This run uses the ASAP7 PDK with modified .lib files. The gates' delay, capacitance and power values were changed, so the results differ from those of the original ASAP7. The other PDK files (.lef, .gds, wire RC) are unchanged.

`src/rtl/avg3x3_window_filter.sv`:
```
// +-----------------------------------------------------------------------------+
// | Module      : avg3x3_window_filter                                          |
// | Description : Streaming 3x3 box (mean) filter. Column sums feed a 3-deep    |
// |               window whose sum is registered and divided by 9.              |
// |               Optional macro AVG_ROUND_EN selects round-half-up division.   |
// | Revision    : 1.0 - initial release                                         |
// +-----------------------------------------------------------------------------+
`default_nettype none

module avg3x3_window_filter #(
  parameter int PIXEL_WIDTH = 8,
  parameter int LINE_NUM    = 3,
  parameter int KX_WIDTH    = 3,
  parameter int IMAGE_WIDTH = 128
) (
  input  logic                            clk,
  input  logic                            arstn,
  input  logic [PIXEL_WIDTH*LINE_NUM-1:0] data_in,
  input  logic                            din_valid,
  output logic [PIXEL_WIDTH+3:0]          sum_out,
  output logic                            sum_valid,
  output logic [PIXEL_WIDTH-1:0]          data_out,
  output logic                            dout_valid
);

  localparam int c_csw = PIXEL_WIDTH + 2;
  localparam int c_ssw = PIXEL_WIDTH + 4;
  localparam int c_nw  = PIXEL_WIDTH + 5;
  localparam int c_cw  = $clog2(IMAGE_WIDTH);
  localparam logic [c_cw-1:0] c_col_last  = c_cw'(IMAGE_WIDTH - 1);
  localparam logic [c_cw-1:0] c_col_first = c_cw'(KX_WIDTH - 1);
`ifdef AVG_ROUND_EN
  localparam logic [c_nw-1:0] c_bias = c_nw'(4);
`else
  localparam logic [c_nw-1:0] c_bias = '0;
`endif

  logic [c_cw-1:0]        r_col;
  logic [c_csw-1:0]       r_csum;
  logic                   r_csum_vld;
  logic                   r_csum_cmp;
  logic [c_csw-1:0]       r_win [KX_WIDTH];
  logic                   r_win_vld;
  logic [c_ssw-1:0]       r_wsum;
  logic                   r_wsum_vld;

  logic [c_csw-1:0]       w_csum;
  logic [c_ssw-1:0]       w_wsum;
  logic                   w_complete;
  logic [c_nw-1:0]        w_num;
  logic [PIXEL_WIDTH-1:0] w_quot;

  always_comb begin
    w_csum = '0;
    for (int i = 0; i < LINE_NUM; i++) begin
      w_csum = w_csum + c_csw'(data_in[i*PIXEL_WIDTH +: PIXEL_WIDTH]);
    end
  end

  always_comb begin
    w_wsum = '0;
    for (int i = 0; i < KX_WIDTH; i++) begin
      w_wsum = w_wsum + c_ssw'(r_win[i]);
    end
  end

  // A window is complete once the current beat is at least the third of its line.
  assign w_complete = din_valid && (r_col >= c_col_first);
  assign w_num      = c_nw'(sum_out) + c_bias;
  assign w_quot     = PIXEL_WIDTH'(w_num / c_nw'(9));

  always_ff @(posedge clk or posedge arstn) begin
    if (arstn) begin
      r_col      <= '0;
      r_csum     <= '0;
      r_csum_vld <= 1'b0;
      r_csum_cmp <= 1'b0;
      for (int i = 0; i < KX_WIDTH; i++) begin
        r_win[i] <= '0;
      end
      r_win_vld  <= 1'b0;
      r_wsum     <= '0;
      r_wsum_vld <= 1'b0;
      sum_out    <= '0;
      sum_valid  <= 1'b0;
      data_out   <= '0;
      dout_valid <= 1'b0;
    end else begin
      r_csum_vld <= din_valid;
      r_csum_cmp <= w_complete;
      if (din_valid) begin
        r_csum <= w_csum;
        r_col  <= (r_col == c_col_last) ? '0 : r_col + c_cw'(1);
      end

      // The window only moves on valid beats so gaps leave it untouched.
      r_win_vld <= r_csum_vld && r_csum_cmp;
      if (r_csum_vld) begin
        for (int i = KX_WIDTH - 1; i > 0; i--) begin
          r_win[i] <= r_win[i-1];
        end
        r_win[0] <= r_csum;
      end

      r_wsum_vld <= r_win_vld;
      if (r_win_vld) begin
        r_wsum <= w_wsum;
      end

      sum_valid <= r_wsum_vld;
      if (r_wsum_vld) begin
        sum_out <= r_wsum;
      end

      dout_valid <= sum_valid;
      if (sum_valid) begin
        data_out <= w_quot;
      end
    end
  end

endmodule

`default_nettype wire

```
`config.mk`:
```
export PLATFORM = asap7
export DESIGN_NAME = avg3x3_window_filter
export DESIGN_NICKNAME = d
export VERILOG_FILES = /design/src/rtl/avg3x3_window_filter.sv
export SDC_FILE = /design/constraint.sdc
export NUM_CORES = 1
export LEC_CHECK = 0
export BC_NLDM_LIB_FILES = /design/modified/asap7sc7p5t_AO_RVT_FF_nldm_211120.lib /design/modified/asap7sc7p5t_INVBUF_RVT_FF_nldm_220122.lib /design/modified/asap7sc7p5t_OA_RVT_FF_nldm_211120.lib /design/modified/asap7sc7p5t_SIMPLE_RVT_FF_nldm_211120.lib /design/modified/asap7sc7p5t_SEQ_RVT_FF_nldm_220123.lib
export BUFFER_PORTS_ARGS = -buffer_cell BUFx2_ASAP7_75t_R
export CAP_MARGIN = 20
export CORE_ASPECT_RATIO = 2
export CORE_MARGIN = 3
export CORE_UTILIZATION = 50
export CORNER = BC
export CTS_CLUSTER_DIAMETER = 10
export CTS_CLUSTER_SIZE = 14
export DETAILED_ROUTE_END_ITERATION = 8
export HOLD_SLACK_MARGIN = 2.0
export PLACE_DENSITY = 0.79
export SETUP_SLACK_MARGIN = 30.0
export SLEW_MARGIN = 20
export SYNTH_ARGS = -nofsm -noshare
export SYNTH_HDL_FRONTEND = slang
export SYNTH_SLANG_ARGS = --single-unit
```
`constraint.sdc`:
```
# times in ps, capacitances in fF
create_clock -name clk -period 497 [get_ports clk]
set_input_delay 74.55 -clock clk [delete_from_list [all_inputs] [get_ports clk]]
set_output_delay 74.55 -clock clk [all_outputs]
set_load 0.5 [all_outputs]
```
`asap7_excerpts/config.mk`:
```
# Some lines of asap7/config.mk
# A value set with ?= is a default, which the design's own settings replace.
export DONT_USE_CELLS          = *x1p*_ASAP7* *xp*_ASAP7*
export DONT_USE_CELLS          += SDF* ICG*
export MIN_ROUTING_LAYER       ?= M2
export MIN_CLK_ROUTING_LAYER   ?= M4
export MAX_ROUTING_LAYER       ?= M7
```
`asap7_excerpts/tech.lef`:
```
# Some lines of asap7/lef/asap7_tech_1x_201209.lef
LAYER M2
  TYPE ROUTING ;
  DIRECTION HORIZONTAL ;
  WIDTH 0.018 ;
  PITCH 0.045 0.036 ;
END M2
LAYER M3
  TYPE ROUTING ;
  DIRECTION VERTICAL ;
  PITCH 0.036 ;
  WIDTH 0.018 ;
END M3
LAYER M4
  TYPE ROUTING ;
  DIRECTION HORIZONTAL ;
  PITCH 0.048 ;
  WIDTH 0.024 ;
END M4
LAYER M5
  TYPE ROUTING ;
  DIRECTION VERTICAL ;
  PITCH 0.048 ;
  WIDTH 0.024 ;
END M5
LAYER M6
  TYPE ROUTING ;
  DIRECTION HORIZONTAL ;
  PITCH 0.064 ;
  WIDTH 0.032 ;
END M6
LAYER M7
  TYPE ROUTING ;
  DIRECTION VERTICAL ;
  PITCH 0.064 ;
  WIDTH 0.032 ;
  TYPE ROUTING ;
  DIRECTION VERTICAL ;
END M7
# Some lines of asap7/lef/asap7sc7p5t_28_R_1x_220121a.lef
SITE asap7sc7p5t
  CLASS CORE ;
  SIZE 0.054 BY 0.270 ;
END asap7sc7p5t
```
`asap7_excerpts/setRC.tcl`:
```
# Some lines of asap7/setRC.tcl
# Resistance in kohm and capacitance in fF, per um of wire. Final timing uses extracted values instead.
set_layer_rc -layer M2 -resistance 4.62311E-02 -capacitance 1.84542E-01
set_layer_rc -layer M3 -resistance 3.63251E-02 -capacitance 1.53955E-01
set_layer_rc -layer M4 -resistance 2.03083E-02 -capacitance 1.89434E-01
set_layer_rc -layer M5 -resistance 1.93005E-02 -capacitance 1.71593E-01
set_layer_rc -layer M6 -resistance 1.18619E-02 -capacitance 1.76146E-01
set_layer_rc -layer M7 -resistance 1.25311E-02 -capacitance 1.47030E-01
set_wire_rc -signal -resistance 3.23151E-02 -capacitance 1.73323E-01
set_wire_rc -clock -resistance 5.13971E-02 -capacitance 1.44549E-01
```
`asap7_excerpts/modified/cells.lib`:
```
/* Modified .lib (not the original ASAP7 values) */
/* An excerpt, not the whole library; the values are the modified ones that the flow read. It holds,
   for a selection of cell families, the type with the most instances after synthesis of the first
   run. It also covers part of the worst setup path after layout of the first run. Some of that
   path's arcs have their delay table, with only the index points near the path's slews and loads.
   Further tables are examples, with their first few index points only. All files have the units and
   conditions of the first. Everything else is left out. */
/* /design/modified/asap7sc7p5t_AO_RVT_FF_nldm_211120.lib (modified) */
library (asap7sc7p5t_AO_RVT_FF_nldm_211120) {
  delay_model : table_lookup;
  capacitive_load_unit (1,ff);
  leakage_power_unit : "1pW";
  time_unit : "1ps";
  voltage_unit : "1V";
  input_threshold_pct_fall : 50;
  input_threshold_pct_rise : 50;
  nom_voltage : 0.77;
  output_threshold_pct_fall : 50;
  output_threshold_pct_rise : 50;
  slew_lower_threshold_pct_fall : 10;
  slew_lower_threshold_pct_rise : 10;
  slew_upper_threshold_pct_fall : 90;
  slew_upper_threshold_pct_rise : 90;
  lu_table_template (delay_template_7x7_x1) {
    variable_1 : input_net_transition;
    variable_2 : total_output_net_capacitance;
  }
  cell (AO21x1_ASAP7_75t_R) {
    area : 0.08748;
    leakage_power () {
      value : 41.0076;
    }
    pin (Y) {
      direction : output;
      function : "(A1 * A2) + (B)";
      timing () {
        related_pin : "A2";
        timing_sense : positive_unate;
        timing_type : combinational;
        cell_fall (delay_template_7x7_x1) {
          index_1 ("20, 40, 80");
          index_2 ("0.72, 1.44");
          values ( \
            "17.8407, 20.0772", \
            "21.5937, 23.8943", \
            "27.037, 29.4445" \
          );
        }
      }
    }
    pin (A1) {
      direction : input;
      capacitance : 0.564207;
    }
    pin (A2) {
      direction : input;
      capacitance : 0.577097;
    }
    pin (B) {
      direction : input;
      capacitance : 0.577361;
    }
  }
}
/* /design/modified/asap7sc7p5t_INVBUF_RVT_FF_nldm_220122.lib (modified) */
library (asap7sc7p5t_INVBUF_RVT_FF_nldm_211120) {
  lu_table_template (delay_template_7x7_x1) {
    variable_1 : input_net_transition;
    variable_2 : total_output_net_capacitance;
  }
  cell (BUFx2_ASAP7_75t_R) {
    area : 0.0729;
    leakage_power () {
      value : 64.3642;
    }
    pin (Y) {
      direction : output;
      function : "A";
    }
    pin (A) {
      direction : input;
      capacitance : 0.461634;
    }
  }
  cell (BUFx6f_ASAP7_75t_R) {
    area : 0.1458;
    pin (Y) {
      direction : output;
      function : "A";
      timing () {
        related_pin : "A";
        timing_sense : positive_unate;
        timing_type : combinational;
        cell_rise (delay_template_7x7_x1) {
          index_1 ("10, 20, 40");
          index_2 ("5.76, 11.52");
          values ( \
            "16.0343, 19.2666", \
            "18.8701, 22.1164", \
            "22.7785, 26.1062" \
          );
        }
      }
    }
    pin (A) {
      direction : input;
      capacitance : 1.06653;
    }
  }
  cell (INVx1_ASAP7_75t_R) {
    area : 0.04374;
    leakage_power () {
      value : 26.7453;
    }
    pin (Y) {
      direction : output;
      function : "!A";
    }
    pin (A) {
      direction : input;
      capacitance : 0.717902;
    }
  }
  cell (INVx8_ASAP7_75t_R) {
    area : 0.1458;
    pin (Y) {
      direction : output;
      function : "!A";
      timing () {
        related_pin : "A";
        timing_sense : negative_unate;
        timing_type : combinational;
        cell_fall (delay_template_7x7_x1) {
          index_1 ("20, 40, 80");
          index_2 ("5.76, 11.52, 23.04");
          values ( \
            "8.96246, 12.3246, 17.5404", \
            "11.0577, 15.6763, 22.6424", \
            "13.6571, 19.7242, 28.9205" \
          );
        }
      }
    }
    pin (A) {
      direction : input;
      capacitance : 5.37746;
    }
  }
}
/* /design/modified/asap7sc7p5t_OA_RVT_FF_nldm_211120.lib (modified) */
library (asap7sc7p5t_OA_RVT_FF_nldm_211120) {
  lu_table_template (delay_template_7x7_x1) {
    variable_1 : input_net_transition;
    variable_2 : total_output_net_capacitance;
  }
  power_lut_template (power_template_7x7_x1) {
    variable_1 : input_transition_time;
    variable_2 : total_output_net_capacitance;
  }
  cell (OA21x2_ASAP7_75t_R) {
    area : 0.10206;
    leakage_power () {
      value : 59.1965;
    }
    pin (Y) {
      direction : output;
      function : "(A1 * B) + (A2 * B)";
      internal_power () {
        related_pin : "B";
        when : "(!A1 * A2)";
        rise_power (power_template_7x7_x1) {
          index_1 ("5, 10");
          index_2 ("1.44, 2.88, 5.76");
          values ( \
            "0.128238, 0.134173, 0.140786", \
            "0.124753, 0.130294, 0.137259" \
          );
        }
      }
    }
    pin (A1) {
      direction : input;
      capacitance : 0.469951;
    }
    pin (A2) {
      direction : input;
      capacitance : 0.492852;
    }
    pin (B) {
      direction : input;
      capacitance : 0.483604;
    }
  }
  cell (OAI21x1_ASAP7_75t_R) {
    area : 0.11664;
    pin (Y) {
      direction : output;
      function : "(!A1 * !A2) + (!B)";
      timing () {
        related_pin : "A2";
        timing_sense : negative_unate;
        timing_type : combinational;
        cell_rise (delay_template_7x7_x1) {
          index_1 ("10, 20, 40");
          index_2 ("0.72, 1.44");
          values ( \
            "10.8202, 13.1628", \
            "13.0654, 15.7413", \
            "16.3216, 19.5892" \
          );
        }
      }
    }
    pin (A1) {
      direction : input;
      capacitance : 0.9418;
    }
    pin (A2) {
      direction : input;
      capacitance : 0.819979;
    }
    pin (B) {
      direction : input;
      capacitance : 1.04796;
    }
  }
}
/* /design/modified/asap7sc7p5t_SIMPLE_RVT_FF_nldm_211120.lib (modified) */
library (asap7sc7p5t_SIMPLE_RVT_FF_nldm_250407) {
  lu_table_template (delay_template_7x7) {
    variable_1 : input_net_transition;
    variable_2 : total_output_net_capacitance;
  }
  power_lut_template (power_template_7x7) {
    variable_1 : input_transition_time;
    variable_2 : total_output_net_capacitance;
  }
  cell (AND2x2_ASAP7_75t_R) {
    area : 0.08748;
    cell_leakage_power : 62.1449;
    leakage_power () {
      value : 62.1449;
    }
    pin (Y) {
      direction : output;
      function : "(A * B)";
      timing () {
        related_pin : "A";
        timing_sense : positive_unate;
        timing_type : combinational;
        cell_rise (delay_template_7x7) {
          index_1 ("5, 10, 20");
          index_2 ("1.44, 2.88");
          values ( \
            "17.885, 20.9474", \
            "19.0787, 22.1382", \
            "21.2092, 24.285" \
          );
        }
      }
    }
    pin (A) {
      direction : input;
      capacitance : 0.605114;
    }
    pin (B) {
      direction : input;
      capacitance : 0.617402;
    }
  }
  cell (FAx1_ASAP7_75t_R) {
    area : 0.20412;
    cell_leakage_power : 113.435;
    leakage_power () {
      value : 113.435;
    }
    pin (CON) {
      direction : output;
      function : "(!A * !B) + (!A * !CI) + (!B * !CI)";
      timing () {
        related_pin : "A";
        timing_sense : negative_unate;
        timing_type : combinational;
        cell_rise (delay_template_7x7) {
          index_1 ("5, 10");
          index_2 ("0.72, 1.44, 2.88");
          values ( \
            "15.4507, 19.6086, 27.833", \
            "16.9404, 21.1123, 29.3611" \
          );
        }
      }
      internal_power () {
        related_pin : "CI";
        rise_power (power_template_7x7) {
          index_1 ("5, 10");
          index_2 ("0.72, 1.44, 2.88");
          values ( \
            "0.484865, 0.488204, 0.490664", \
            "0.477729, 0.482966, 0.487488" \
          );
        }
      }
    }
    pin (SN) {
      direction : output;
      function : "(A * B * !CI) + (A * !B * CI) + (!A * B * CI) + (!A * !B * !CI)";
    }
    pin (A) {
      direction : input;
      capacitance : 2.06371;
    }
    pin (B) {
      direction : input;
      capacitance : 2.2644;
    }
    pin (CI) {
      direction : input;
      capacitance : 1.6678;
    }
  }
  cell (NAND2x1_ASAP7_75t_R) {
    area : 0.08748;
    cell_leakage_power : 36.5114;
    leakage_power () {
      value : 36.5114;
    }
    pin (Y) {
      direction : output;
      function : "(!A) + (!B)";
      timing () {
        related_pin : "A";
        timing_sense : negative_unate;
        timing_type : combinational;
        cell_rise (delay_template_7x7) {
          index_1 ("5, 10, 20");
          index_2 ("0.72, 1.44, 2.88");
          values ( \
            "13.4936, 16.9775, 23.7498", \
            "16.3455, 19.8503, 26.6686", \
            "21.3921, 25.5622, 32.6494" \
          );
        }
      }
    }
    pin (A) {
      direction : input;
      capacitance : 0.938713;
    }
    pin (B) {
      direction : input;
      capacitance : 0.940078;
    }
  }
  cell (NOR2x1_ASAP7_75t_R) {
    area : 0.08748;
    cell_leakage_power : 31.6523;
    leakage_power () {
      value : 31.6523;
    }
    pin (Y) {
      direction : output;
      function : "(!A * !B)";
      timing () {
        related_pin : "A";
        timing_sense : negative_unate;
        timing_type : combinational;
        cell_rise (delay_template_7x7) {
          index_1 ("5, 10, 20");
          index_2 ("0.72, 1.44, 2.88");
          values ( \
            "10.0907, 12.9001, 18.395", \
            "11.9032, 14.8023, 20.3247", \
            "14.2383, 17.6948, 23.8311" \
          );
        }
      }
    }
    pin (A) {
      direction : input;
      capacitance : 1.07855;
    }
    pin (B) {
      direction : input;
      capacitance : 1.09315;
    }
  }
  cell (OR3x1_ASAP7_75t_R) {
    area : 0.08748;
    cell_leakage_power : 71.3506;
    leakage_power () {
      value : 71.3506;
    }
    pin (Y) {
      direction : output;
      function : "(A) + (B) + (C)";
      timing () {
        related_pin : "B";
        timing_sense : positive_unate;
        timing_type : combinational;
        cell_fall (delay_template_7x7) {
          index_1 ("10, 20, 40");
          index_2 ("0.72, 1.44");
          values ( \
            "25.9517, 29.2257", \
            "28.7677, 32.039", \
            "33.264, 36.6429" \
          );
        }
      }
    }
    pin (A) {
      direction : input;
      capacitance : 0.666769;
    }
    pin (B) {
      direction : input;
      capacitance : 0.625451;
    }
    pin (C) {
      direction : input;
      capacitance : 0.659193;
    }
  }
  cell (TIEHIx1_ASAP7_75t_R) {
    area : 0.04374;
    cell_leakage_power : 0.812955;
    leakage_power () {
      value : 0.812955;
    }
    pin (H) {
      direction : output;
      function : "1";
    }
  }
  cell (XNOR2x2_ASAP7_75t_R) {
    area : 0.16038;
    cell_leakage_power : 95.7063;
    leakage_power () {
      value : 95.7063;
    }
    pin (Y) {
      direction : output;
      function : "(A * B) + (!A * !B)";
      timing () {
        related_pin : "A";
        timing_sense : non_unate;
        timing_type : combinational;
        cell_rise (delay_template_7x7) {
          index_1 ("5, 10, 20");
          index_2 ("1.44, 2.88");
          values ( \
            "29.6515, 32.8939", \
            "31.3037, 34.5538", \
            "34.1954, 37.4414" \
          );
        }
      }
    }
    pin (A) {
      direction : input;
      capacitance : 0.919904;
    }
    pin (B) {
      direction : input;
      capacitance : 0.862189;
    }
  }
}
/* /design/modified/asap7sc7p5t_SEQ_RVT_FF_nldm_220123.lib (modified) */
library (asap7sc7p5t_SEQ_RVT_FF_nldm_220123) {
  lu_table_template (delay_template_7x7) {
    variable_1 : input_net_transition;
    variable_2 : total_output_net_capacitance;
  }
  power_lut_template (passive_power_template_7x1) {
    variable_1 : input_transition_time;
  }
  cell (DFFASRHQNx1_ASAP7_75t_R) {
    area : 0.37908;
    leakage_power () {
      value : 120.123;
    }
    pin (QN) {
      direction : output;
      function : "IQN";
      timing () {
        related_pin : "CLK";
        timing_sense : non_unate;
        timing_type : rising_edge;
        cell_rise (delay_template_7x7) {
          index_1 ("20, 40, 80");
          index_2 ("0.72, 1.44");
          values ( \
            "42.4018, 46.0505", \
            "46.4605, 50.095", \
            "51.7472, 55.3996" \
          );
        }
      }
    }
    pin (CLK) {
      direction : input;
      capacitance : 0.483026;
      internal_power () {
        when : "(!D * !RESETN * !SETN * !QN)";
        rise_power (passive_power_template_7x1) {
          index_1 ("5, 10");
          values ( \
            "0.22746, 0.224169" \
          );
        }
      }
    }
    pin (D) {
      direction : input;
      capacitance : 0.598492;
    }
    pin (RESETN) {
      direction : input;
      capacitance : 0.770793;
    }
    pin (SETN) {
      direction : input;
      capacitance : 1.11788;
    }
    ff (IQN,IQNN) {
      clear : "!SETN";
      clocked_on : "CLK";
      next_state : "!D";
      preset : "!RESETN";
    }
  }
}
```
# results with the modified .lib
# == Yosys cells after proc, flatten, opt, wreduce, memory -nomap -nowiden ==
# Cells that the tools add are included.
# totals
mem_count,0
romBits,0
register_bits,85
output_inout_bits,22
mem_bits_rw,0
latchBits,0
input_bits,27
# classes
shifts,0
div,1
order_cmp,1
muxes,1
addsub,5
n_eq_ne,1
n_mul,0
n_bitwise,0
reduce_logical,2
# ops
cell,count
$div 12x4->13 const B,1
$add 11x10->12,1
$add 10x10->11,1
$add 9x8->10,1
$add 8x8->9,1
$add 7x1->7 const B,1
$eq 7x7->1 const B,1
$ge 7x2->1 const B,1
$mux 7,1
$logic_and 1x1->1,2

# == Depth between registers and ports, before layout ==
# Gate-level depths: netlist of the first run.
# depth
ltp_word,2
depth_mapped,18
depth_no_buf,18

# == Worst setup path before layout of the first run ==
# Ideal clock, no wire load.
# synth_timing
kind,reg2reg
from,register sum_out[8]
to,register data_out[0]
setup_ps,15.3
period_less_slack_ps,472.1
path_slack_ps,24.9
path_buffers,1
required_time_ps,481.7
stages_incl_launch_ff,16
arrival_ps,456.7
path_cell_list,DFFASRHQNx1 INVx1 OA211x2 OA211x2 OR3x1 OA211x2 OA211x2 BUFx6f OR3x1 OA31x2 OA31x2 AO21x1 OA211x2 OA211x2 OAI21x1 OA31x2
# synth_between
elab_chain_cells,1
# synth_lines
item,line_no,source
"start, declared",20,"output logic [PIXEL_WIDTH+3:0] sum_out,"
"start signal, assigned",112,sum_out <= r_wsum;
$div 12x4->13,70,assign w_quot = PIXEL_WIDTH'(w_num / c_nw'(9));
"end signal, assigned",117,data_out <= w_quot;
"end, declared",22,"output logic [PIXEL_WIDTH-1:0] data_out,"
# No other way between the ends.
# A chain may end at the register's enable or synchronous reset.

# == Final worst setup path of the first run ==
# layout_timing
from,register sum_out[6]
to,register data_out[0]
# The elaborated chain is that of the path after synthesis.

# == The excerpt's cells in the synthesized netlist of the first run ==
# synth_cell_usage
cell,count,total_area_um2
INVx1,107,4.680
DFFASRHQNx1,85,32.222
NAND2x1,69,6.036
OA21x2,64,6.532
FAx1,30,6.124
AO21x1,25,2.187
AND2x2,23,2.012
BUFx2,21,1.531
NOR2x1,17,1.487
OR3x1,16,1.400
OAI21x1,14,1.633
XNOR2x2,6,0.962
BUFx6f,6,0.875
INVx8,1,0.146
TIEHIx1,1,0.044
other types (32),107,14.172
all cells,592,82.042

# == Worst setup path after layout of the first run, arc by arc ==
# With extracted wires. A load is pins plus wire; the timer also models wire resistance, so a delay can differ from the table's value at that load.
# layout_launch
kind,reg2reg
launch_clk_at_ps,51.9
# layout_arcs
cell,pins,edges,wire_delay_in_ps,input_slew_ps,output_load_fF,cell_delay_ps,out_arrival_ps
DFFASRHQNx1,CLK -> QN,rise -> rise,0.0,20.5,1.25,45.2,97.1
BUFx6f,A -> Y,rise -> rise,0.1,17.4,11.34,19.2,116.4
INVx8,A -> Y,rise -> fall,4.7,23.1,6.72,9.3,130.4
OA211x2,A1 -> Y,fall -> fall,1.7,13.7,1.30,29.4,161.5
OA211x2,A2 -> Y,fall -> fall,0.1,13.3,1.82,31.1,192.7
OR3x1,A -> Y,fall -> fall,0.2,15.0,2.42,33.3,226.2
OA211x2,A1 -> Y,fall -> fall,0.3,23.2,1.95,33.4,259.9
OA211x2,C -> Y,fall -> fall,0.2,16.7,3.64,43.0,303.1
OR3x1,B -> Y,fall -> fall,0.2,20.9,1.04,30.4,333.6
OA31x2,A3 -> Y,fall -> fall,0.1,13.7,0.58,21.3,355.1
OA31x2,B1 -> Y,fall -> fall,0.1,9.1,5.33,33.0,388.1
AO21x1,A2 -> Y,fall -> fall,0.7,25.0,1.09,19.9,408.8
OA211x2,B -> Y,fall -> fall,0.1,9.5,0.76,31.5,440.4
OA211x2,B -> Y,fall -> fall,0.1,11.6,0.99,32.9,473.3
OAI21x1,A2 -> Y,fall -> rise,0.1,12.2,0.47,10.5,483.9
OA31x2,B1 -> Y,rise -> rise,0.0,26.8,0.75,29.4,513.4
# layout_capture
arrival_ps,513.4
required_time_ps,536.4
path_slack_ps,23.0

# results with the modified .lib
==> results by group, run 1 <==
Critical path
  • CP Max Fanout: 8
  • Delay-heaviest family, CP: compound AO/OA/AOI/OAI gates
  • Worst EP required: about 540 ps
  • Data arrival time of the worst path: roughly 510 ps
  • Reg-to-reg endpoint: data_out[0]
  • CP max stage cell: DFFASRHQNx1
  • Crit path to: data_out[0]
  • Worst path cell trace: BUFx6f, INVx8, OA211x2, OA211x2, OR3x1, OA211x2, OA211x2, OR3x1, OA31x2, OA31x2, AO21x1, OA211x2, OA211x2, OAI21x1, OA31x2
  • Setup crit start kind: flop
  • R2R Path Start: sum_out[6]
  • Reg2reg path depth: 15
  • Sum of buffers and inverters on the critical path: 2
  • Crit path from: sum_out[6]
  • Slowest Stage Delay on Critical Path: 45 ps
  • Most used cell, CP: OA211x2
  • R2R Setup Slk: roughly 23 ps
  • Endpoint class of the critical path: flop
  • Number of cells on the critical path: 15
  • CP Class: flop to flop

Finish
  • Finished Core Util: a little over 60%
  • N_diodes: 0
  • Final instance area: between 90 and 100 um^2
  • Fillers: ~790
  • Nets: ~820
  • Post-route insts no fill: between 900 and 1000
  • Area growth, synth to finish: 20.3%
  • Share of cells above drive strength 1: 37.0%

Logic synthesis
  • Post-synthesis cell count: between 500 and 600
  • Avg Cell Area, Syn: about 0.14 um^2
  • Main synth FF type: DFFASRHQNx1
  • Distinct cells, synth: 47
  • Register bit count reported by yosys: 85
  • Most common cell in the synthesized netlist: INVx1
  • Synth top cells by count: INVx1, DFFASRHQNx1, NAND2x1, OA21x2, FAx1
  • Synth area leader: DFFASRHQNx1
  • FFs w/ async S/R, synth: 100%
  • Top cell type's share of synthesized area: approximately 39%
  • Main area contributors after synthesis: DFFASRHQNx1, OA21x2, FAx1, NAND2x1, INVx1
  • Mapped Area: between 80 and 90 um^2
  • YS warnings: 1
  • Sequential-to-total area share from yosys stat: between 30% and 40%

Global routing
  • First-pass GRT wire length: 2510 um
  • Largest net degree at the start of global routing: 65
  • Gr ovfl total: 0
  • Global-route usage over all layers: 5.12%
  • Vias in the first global route: roughly 5400

Drt
  • Wl on M2: 441 um
  • Avg WL per Cell: 1.69 um
  • DR top layer: M5
  • Antenna Nets Post-Route: 0
  • Final wirelength: 1530 um
  • Vias per inst: about 6
  • M4 routed WL: between 150 and 200 um
  • DRT iter0 DRCs: 108
  • Initial DRT Pass Iterations: 4
  • WL M3: around 890 um
  • DRC Markers: 0
  • Routed vias: between 5000 and 6000

Clocking
  • Clk buf depth: 2
  • CTS clk-pin slew, worst paths: about 21 ps
  • Worst-Skew Late Latency: roughly 52 ps
  • CTS tree: done
  • CTS Hold Bufs: 0
  • Root buffer cell: BUFx4
  • Clock Sinks: 85
  • TritonCTS Buffers: 9
  • H-tree depth: 3

Floorplanning
  • Vert. Die Dim: ~24 um
  • Core area: 161 um^2
  • Die width: between 15 and 20 um
  • I/O pin total: 49
  • Die area: around 360 um^2
  • Starting Density: between 50% and 60%
  • Std cell rows: 66

STA
  • Slew margin rel.: 60.6%
  • Final Max Tran Viols: 0
  • Clock skew: ~3.0 ps
  • Final period demand of the worst path: 474 ps
  • Setup TNS: 0 ps
  • Setup WS post-layout: 23.0 ps
  • Setup Viol. Count Final: 0
  • Worst slew pin tran: ~130 ps
  • Final worst-path cycle share: 95.4%
  • RSZ-0062 raised after global routing: true
  • Final Hold Viols: 0
  • Max Clock Freq: between 2000 and 2500 MHz

Run
  • Max cap viols: 0

Placement
  • GP Congestion: 0.566
  • Cell Area, Placed: ~91 um^2
  • Setup WS pre-CTS: about 5.6 ps
  • Cell count after placement: around 840
  • Number of I/O port buffers: between 40 and 50
  • Detailed placement HPWL: 1180 um

Pwr
  • Worst IR Drop VDD: between 5 and 6 mV
  • Leakage: about 34 nW
  • Cell Pwr Density: roughly 16000 nW/um^2

Outcome
  • Status: finished clean

Hold path
  • Hold Path Class: input port to asynchronous set/reset pin
## where the power goes
| group | internal (mW) | switching (mW) |
|---|---|---|
| Combinational | 0.526 | 0.613 |
| Clock | 0.0561 | 0.0827 |
| Sequential | 0.249 | 0.0710 |
| Total | 0.831 | 0.766 |
## area by class of cell
cell class / count / area [um^2] / share of cell area [%]
repair buffers: 113 / 10.1 / 10.3
multi-input cells: 362 / 42.0 / 42.5
clock inverters: 3 / 0.233 / 0.236
inverters: 111 / 5.18 / 5.25
well taps: 132 / 3.85 / 3.90
clock buffers: 13 / 1.36 / 1.37
flip-flops and latches: 85 / 32.2 / 32.7
tie cells: 85 / 3.72 / 3.77
## worst min-delay path by stage
| stage | to | slack [ps] | cells past startpoint |
|---|---|---|---|
| final | data_out[0] | 29 | 2 |
| after global routing | data_out[2] | 27 | 2 |
| after CTS | r_win_vld | 37 | 1 |
| after detailed placement | r_win_vld | 39 | 1 |
| after global placement | r_win_vld | 37 | 1 |
| after floorplan | r_win_vld | 37 | 1 |
## state kept, by name, indices dropped and copies added, names as in the netlist
signal,cells
dout_valid,1
data_out,8
r_col,7
r_win,30
sum_out,12
r_win_vld,1
r_csum,10
r_csum_cmp,1
r_wsum,12
r_csum_vld,1
r_wsum_vld,1
sum_valid,1
## routing by layer
layer  global-route usage (%)  vias to the layer above
M7                          0                        -
M6                          0                        0
M5                       1.49                        0
M4                       2.42                       41
M3                       12.2                      287
M2                       8.45                     3117
M1                          -                     2105
## per-stage QoR
stage / power [mW] / hold slack (ps)
finish: 1.60 / 29.0
global route: 1.66 / 27.1
CTS: 1.55 / 37.1
detailed placement: 1.31 / 39.0
global placement: 1.29 / 37.1
floorplan: 1.20 / 37.0
## placed cells by master (no fill, tap or decap), types with 5 or more instances in the layout
master       count
TIEHIx1         85
NOR2x1          15
XOR2x2           6
BUFx4           11
AND4x1           5
AOI22x1          6
AOI21x1          7
INVx2            6
OAI21x1         14
XNOR2x2          6
AND3x1          11
OA211x2         17
BUFx2           48
AO21x1          24
OA21x2          64
INVx1          101
BUFx6f           8
FAx1            30
NAND2x1         69
MAJx2            6
DFFASRHQNx1     85
OR3x1           16
AND2x2          21
BUFx3           54
## logic make-up after synthesis
kind of cell               after synthesis  share of synthesized area [%]
and+or+nand+nor                        155                           17.1
adders and majority gates               36                           8.42
DFF                                     85                           39.3
buffers and inverters                  144                           10.0
other                                    1                         0.0533
AOI/OAI and AO/OA                      157                           22.4
xor gates and xnor gates                14                           2.77
## what timing repair did
action                                  in CTS  in global routing
setup buffers                               32                 16
cloned                                       0                  0
endpoints found under the hold margin        0                  0
resized for setup                           14                  6
endpoints found under the setup margin       4                  4
pin swaps                                   26                 31
(Power assumes the default switching activity.)
==> run 2: changes to the inputs <==
--- a/config.mk
+++ b/config.mk
@@ -10,13 +10,13 @@
 export CAP_MARGIN = 20
 export CORE_ASPECT_RATIO = 2
 export CORE_MARGIN = 3
-export CORE_UTILIZATION = 50
+export CORE_UTILIZATION = 42
 export CORNER = BC
 export CTS_CLUSTER_DIAMETER = 10
 export CTS_CLUSTER_SIZE = 14
 export DETAILED_ROUTE_END_ITERATION = 8
 export HOLD_SLACK_MARGIN = 2.0
-export PLACE_DENSITY = 0.79
+export PLACE_DENSITY = 0.7
 export SETUP_SLACK_MARGIN = 30.0
 export SLEW_MARGIN = 20
 export SYNTH_ARGS = -nofsm -noshare
# results with the modified .lib
==> results by group, run 2 (same netlist as run 1, synthesis figures left out) <==
Clocking
  • Root buffer cell: BUFx4
  • CTS tree: done
  • Clock Sinks: 85 (unchanged)
  • H-tree depth: 3 (unchanged)
  • CTS clk-pin slew, worst paths: 21 ps (about the same)
  • Worst-Skew Late Latency: 52 ps (about the same)
  • TritonCTS Buffers: 9 (unchanged)
  • CTS Hold Bufs: 0 (unchanged)
  • Clk buf depth: 2 (unchanged)

Drt
  • Routed vias: 5374 (-3.2%)
  • WL M3: 871 um (-2.4%)
  • M4 routed WL: 154 um (+1.3%)
  • Wl on M2: 440 um (-0.23%)
  • DRC Markers: 0 (unchanged)
  • DRT iter0 DRCs: 127 (+18%)
  • Avg WL per Cell: 1.64 um (-3.1%)
  • Initial DRT Pass Iterations: 3 (-1)
  • Final wirelength: 1500 um (-2.0%)
  • Vias per inst: 5.87 (-4.3%)
  • Antenna Nets Post-Route: 0 (unchanged)

Finish
  • N_diodes: 0 (unchanged)
  • Max reg flops: 30 (unchanged)
  • Nets: 823 (-0.12%)
  • Biggest regs: r_win (30), r_wsum (12), sum_out (12)
  • Final instance area: 98.3 um^2 (-0.33%)
  • FF+latch area: 32.2 um^2 (unchanged)
  • Area growth, synth to finish: 19.9%
  • Fillers: 980 (+24%)
  • Most common cell after layout, fill and taps aside: INVx1
  • Multi-input gate area: 41.9 um^2 (-0.14%)
  • Finished Core Util: 51.5% (-9.9 points)
  • Most frequent cells in the layout: INVx1, DFFASRHQNx1, TIEHIx1
  • Most flops, register: r_win
  • Share of cells above drive strength 1: 37.1% (+0.048 points)

Global routing
  • Vias in the first global route: 5367 (-1.2%)
  • M3 Use GR: 10.6% (-1.6 points)
  • Global-route usage over all layers: 4.46% (-0.66 points)
  • First-pass GRT wire length: 2470 um (-1.7%)
  • Gr ovfl total: 0 (unchanged)
  • Largest net degree at the start of global routing: 49 (-25%)
  • GRT busiest layer: M3
  • M2 usage: 7.57% (-0.88 points)
  • GR M4 Demand/Resource: 2.21% (-0.21 points)

Pwr
  • Leakage: 33.5 nW (-1.5%)
  • Cell Pwr Density: 16100 nW/um^2 (-0.40%)
  • Tot Pwr: 1.59 mW (-0.73%)
  • Worst IR Drop VDD: 6.85 mV (+36%)

STA
  • Clock skew: 3.14 ps (+0.160 ps)
  • Fin Hold WS: 37.5 ps (+8.51 ps)
  • Slew margin rel.: 54.6% (-6.1 points)
  • Final Hold Viols: 0 (unchanged)
  • Final period demand of the worst path: 475 ps (+0.530 ps)
  • Final worst-path cycle share: 95.5% (+0.11 points)
  • Worst slew pin tran: 145 ps (+19.4 ps)
  • RSZ-0062 raised after global routing: true
  • Setup TNS: 0 ps (unchanged)
  • Final Max Tran Viols: 0 (unchanged)
  • Max Clock Freq: 2110 MHz (-0.11%)
  • Setup Viol. Count Final: 0 (unchanged)

Hold path
  • Hold Path Class: flop to flop
  • WHS Path Cells: 1

Critical path
  • Endpoint class of the critical path: flop
  • Worst EP required: 537 ps (about the same)
  • R2R Setup Slk: 22 ps (about the same)
  • Data arrival time of the worst path: 514 ps (about the same)
  • Reg2reg path depth: 17 (+2)
  • Setup crit start kind: flop
  • CP Max Fanout: 5 (-3)
  • CP Class: flop to flop

Floorplanning
  • Core area: 191 um^2 (+19%)
  • Die area: 409 um^2 (+13%)
  • Vert. Die Dim: 25.8 um (+6.8%)
  • I/O pin total: 49 (unchanged)
  • Std cell rows: 72 (+9.1%)
  • Starting Density: 42.9% (-8.1 points)
  • Die width: 15.9 um (+5.5%)

Placement
  • Detailed placement HPWL: 1190 um (+0.60%)
  • Cell Area, Placed: 91.9 um^2 (+0.64%)
  • GP Congestion: 0.528 (-6.9%)
  • Number of I/O port buffers: 48 (unchanged)

Outcome
  • Status: finished clean

Run
  • Max cap viols: 0 (unchanged)
## run 2: final cells by class
cell class / count / area share [%]
multi-input cells: 362 / 42.6
well taps: 144 / 4.27
flip-flops and latches: 85 / 32.8
inverters: 111 / 5.26
tie cells: 85 / 3.78
clock inverters: 5 / 0.415
clock buffers: 11 / 1.16
repair buffers: 112 / 9.74
## run 2: power breakdown
group / internal [mW] / total, mW / switching, mW
logic: 0.521 / 1.13 / 0.609
registers: 0.249 / 0.319 / 0.0704
clock network: 0.0493 / 0.136 / 0.0869
total: 0.819 / 1.59 / 0.766
## run 2: final timing paths
path | startpoint | endpoint
max | sum_out[9] | data_out[0]
min | r_csum_cmp | r_win_vld
max reg2reg | sum_out[9] | data_out[0]
min reg2reg | r_csum_cmp | r_win_vld
max in group asynchronous | arstn | r_win_vld
min in group asynchronous | arstn | data_out[0]
## run 2: critical path: stages (launching register included)
cell         delay, ps
DFFASRHQNx1         48
BUFx6f              20
AND2x2              20
AND4x1              19
AO32x1              30
OR3x1               35
BUFx3               19
AOI211x1            14
AO211x2             24
OR3x1               20
BUFx3               19
NOR2x1              11
OR5x1               51
NAND2x1             35
OAI21x1             22
XNOR2x1             27
AO31x2              21
OA31x2              26
## run 2: repair_timing
item                                    CTS  global route
cloned                                    0             1
setup buffers                            34            12
pin swaps                                22            22
endpoints found under the setup margin    4             4
gates resized for setup                   7             9
## run 2: stage by stage
step | setup slack [ps] | instances
floorplan | 30.8 | 676
global placement | 7.54 | 852
detailed placement | 2.16 | 852
CTS | 29.5 | 902
global route | 17.4 | 915
finish | 22.5 | 915
## run 2: per-layer routing
metal / share of wire [%] / up-vias
M2: 29 / 3003
M1: - / 2102
M7: 0 / -
M4: 10 / 29
M5: 2.1 / 0
M6: 0 / 0
M3: 58 / 240
==> run 3: changes to the inputs <==
--- a/config.mk
+++ b/config.mk
@@ -17,6 +17,7 @@
 export DETAILED_ROUTE_END_ITERATION = 8
 export HOLD_SLACK_MARGIN = 2.0
 export PLACE_DENSITY = 0.7
+export RECOVER_POWER = 25
 export SETUP_SLACK_MARGIN = 30.0
 export SLEW_MARGIN = 20
 export SYNTH_ARGS = -nofsm -noshare
# results with the modified .lib
==> results by group, run 3 (same netlist as run 1, synthesis figures left out) <==
Clocking
  • CTS tree: done
  • TritonCTS Buffers: 9 (unchanged)
  • CTS clk-pin slew, worst paths: 21 ps (about the same)
  • H-tree depth: 3 (unchanged)
  • Clk buf depth: 2 (unchanged)
  • Root buffer cell: BUFx4
  • Worst-Skew Late Latency: 52 ps (about the same)
  • Clock Sinks: 85 (unchanged)

Finish
  • Most frequent cells in the layout: INVx1, DFFASRHQNx1, TIEHIx1
  • N_diodes: 0 (unchanged)
  • Max reg flops: 30 (unchanged)
  • Biggest regs: r_win (30), r_wsum (12), sum_out (12)
  • Most common cell after layout, fill and taps aside: INVx1
  • Area growth, synth to finish: 19.8% (about the same)
  • Most flops, register: r_win
  • Nets: 823 (unchanged)
  • Share of cells above drive strength 1: 37.0% (-0.13 points)

STA
  • Final worst-path cycle share: 95.5% (unchanged)
  • Max Clock Freq: 2110 MHz (unchanged)
  • Fin Hold WS: 37.5 ps (unchanged)
  • Final period demand of the worst path: 475 ps (unchanged)
  • RSZ-0062 raised after global routing: true
  • Setup TNS: 0 ps (unchanged)
  • Final Hold Viols: 0 (unchanged)
  • Final Max Tran Viols: 0 (unchanged)
  • Setup Viol. Count Final: 0 (unchanged)
  • Clock skew: 3.14 ps (unchanged)
  • Slew margin rel.: 15.1% (-39 points)
  • Worst slew pin tran: 272 ps (+126 ps)

Hold path
  • Min-delay src: r_csum_cmp
  • Hold Path Class: flop to flop
  • WHS Path Cells: 1 (unchanged)
  • Hold EP: r_win_vld

Floorplanning
  • Die area: 409 um^2 (unchanged)
  • Std cell rows: 72 (unchanged)
  • Die width: 15.9 um (unchanged)
  • I/O pin total: 49 (unchanged)
  • Vert. Die Dim: 25.8 um (unchanged)
  • Core area: 191 um^2 (unchanged)
  • Starting Density: 42.9% (unchanged)

Drt
  • DRT iter0 DRCs: 127 (unchanged)
  • Routed vias: 5374 (unchanged)
  • Initial DRT Pass Iterations: 3 (unchanged)
  • Final wirelength: 1500 um (unchanged)
  • DRC Markers: 0 (unchanged)
  • Antenna Nets Post-Route: 0 (unchanged)
  • Vias per inst: 5.87 (unchanged)
  • Avg WL per Cell: 1.64 um (unchanged)

Global routing
  • Global-route usage over all layers: 4.46% (unchanged)
  • First-pass GRT wire length: 2470 um (unchanged)
  • Gr ovfl total: 0 (unchanged)
  • Largest net degree at the start of global routing: 49 (unchanged)
  • Vias in the first global route: 5367 (unchanged)

Critical path
  • Setup crit start kind: flop
  • CP Class: flop to flop
  • CP Max Fanout: 5 (unchanged)
  • Data arrival time of the worst path: 514 ps (about the same)
  • R2R Setup Slk: 22 ps (about the same)
  • R2R Path Start: sum_out[9]
  • Reg2reg path depth: 17 (unchanged)
  • Worst EP required: 537 ps (about the same)
  • Reg-to-reg endpoint: data_out[0]
  • Endpoint class of the critical path: flop

Outcome
  • Status: finished clean

Placement
  • GP Congestion: 0.528 (unchanged)
  • Detailed placement HPWL: 1190 um (unchanged)
  • Number of I/O port buffers: 48 (unchanged)

Run
  • Max cap viols: 0 (unchanged)

Pwr
  • Cell Pwr Density: 16100 nW/um^2 (about the same)
  • Leakage: 33.5 nW (about the same)
  • Worst IR Drop VDD: 6.85 mV (about the same)
==> run 3: changes by cell type in the layout (fill, tap and decap cells not counted) <==
cell	previous run	this run
BUFx2	49	50
INVx1	101	102
BUFx3	54	53
INVx2	6	5
==> run 3: worst max path at each step <==
stage / to / cells after the start / start
after floorplan: data_out[0] / 15 / sum_out[8]
after global placement: data_out[0] / 14 / sum_out[9]
after detailed placement: data_out[0] / 14 / sum_out[9]
after CTS: data_out[0] / 15 / sum_out[8]
after global routing: r_wsum[10] / 19 / r_win[1]
final: data_out[0] / 17 / sum_out[9]
==> run 3: metrics by stage <==
| step | utilization, % | power (mW) | area (um^2) | worst slack [ps] | std cells |
|---|---|---|---|---|---|
| 5_1_grt | 51.5 | 1.65 | 98.3 | 17.4 | 915 |
| 6_report | 51.5 | 1.59 | 98.3 | 22.5 | 915 |
| 3_3_place_gp | 48.1 | 1.30 | 91.9 | 7.54 | 852 |
| 2_1_floorplan | - | 1.20 | 85.8 | 30.8 | 676 |
| 3_5_place_dp | 48.1 | 1.32 | 91.9 | 2.16 | 852 |
| 4_1_cts | 50.7 | 1.55 | 97.0 | 29.5 | 902 |
==> run 3: per-layer routing <==
layer  part of all wire (%)  up-vias  wire length (um)  track usage (%)
M7                        0        -                 0                0
M6                        0        0                 0                0
M5                      2.1        0                32             1.00
M4                       10       29               154             2.21
M3                       58      240               871             10.6
M2                       29     3003               440             7.57
M1                        -     2102                 -                -
==> run 3: what timing repair did <==
| item | 4_1_cts | 5_1_grt |
|---|---|---|
| cloned | 0 | 1 |
| hold buffers | 0 | 0 |
| pin swaps | 22 | 22 |
| setup buffers | 34 | 12 |
| gates resized for setup | 7 | 9 |
| endpoints found under the setup margin | 4 | 4 |
==> run 3: power by group <==
| group | internal, mW | switching (mW) | total [mW] |
|---|---|---|---|
| sequential | 0.249 | 0.0704 | 0.320 |
| clock | 0.0493 | 0.0869 | 0.136 |
| combinational | 0.521 | 0.609 | 1.13 |
==> run 3: critical path: stages (launching register included) <==
cell and delay [ps]:
DFFASRHQNx1 48, BUFx6f 20, AND2x2 20, AND4x1 19, AO32x1 30, OR3x1 35
BUFx3 19, AOI211x1 14, AO211x2 24, OR3x1 20, BUFx3 19, NOR2x1 11
OR5x1 51, NAND2x1 35, OAI21x1 22, XNOR2x1 27, AO31x2 21, OA31x2 26
==> run 3: cell type report <==
type	count	area, um^2
fillers	982	92.7
inverters	111	5.16
multi-input cells	362	41.9
clock inverters	5	0.408
clock buffers	11	1.14
well taps	144	4.20
tie cells	85	3.72
repair buffers	112	9.56
flip-flops and latches	85	32.2
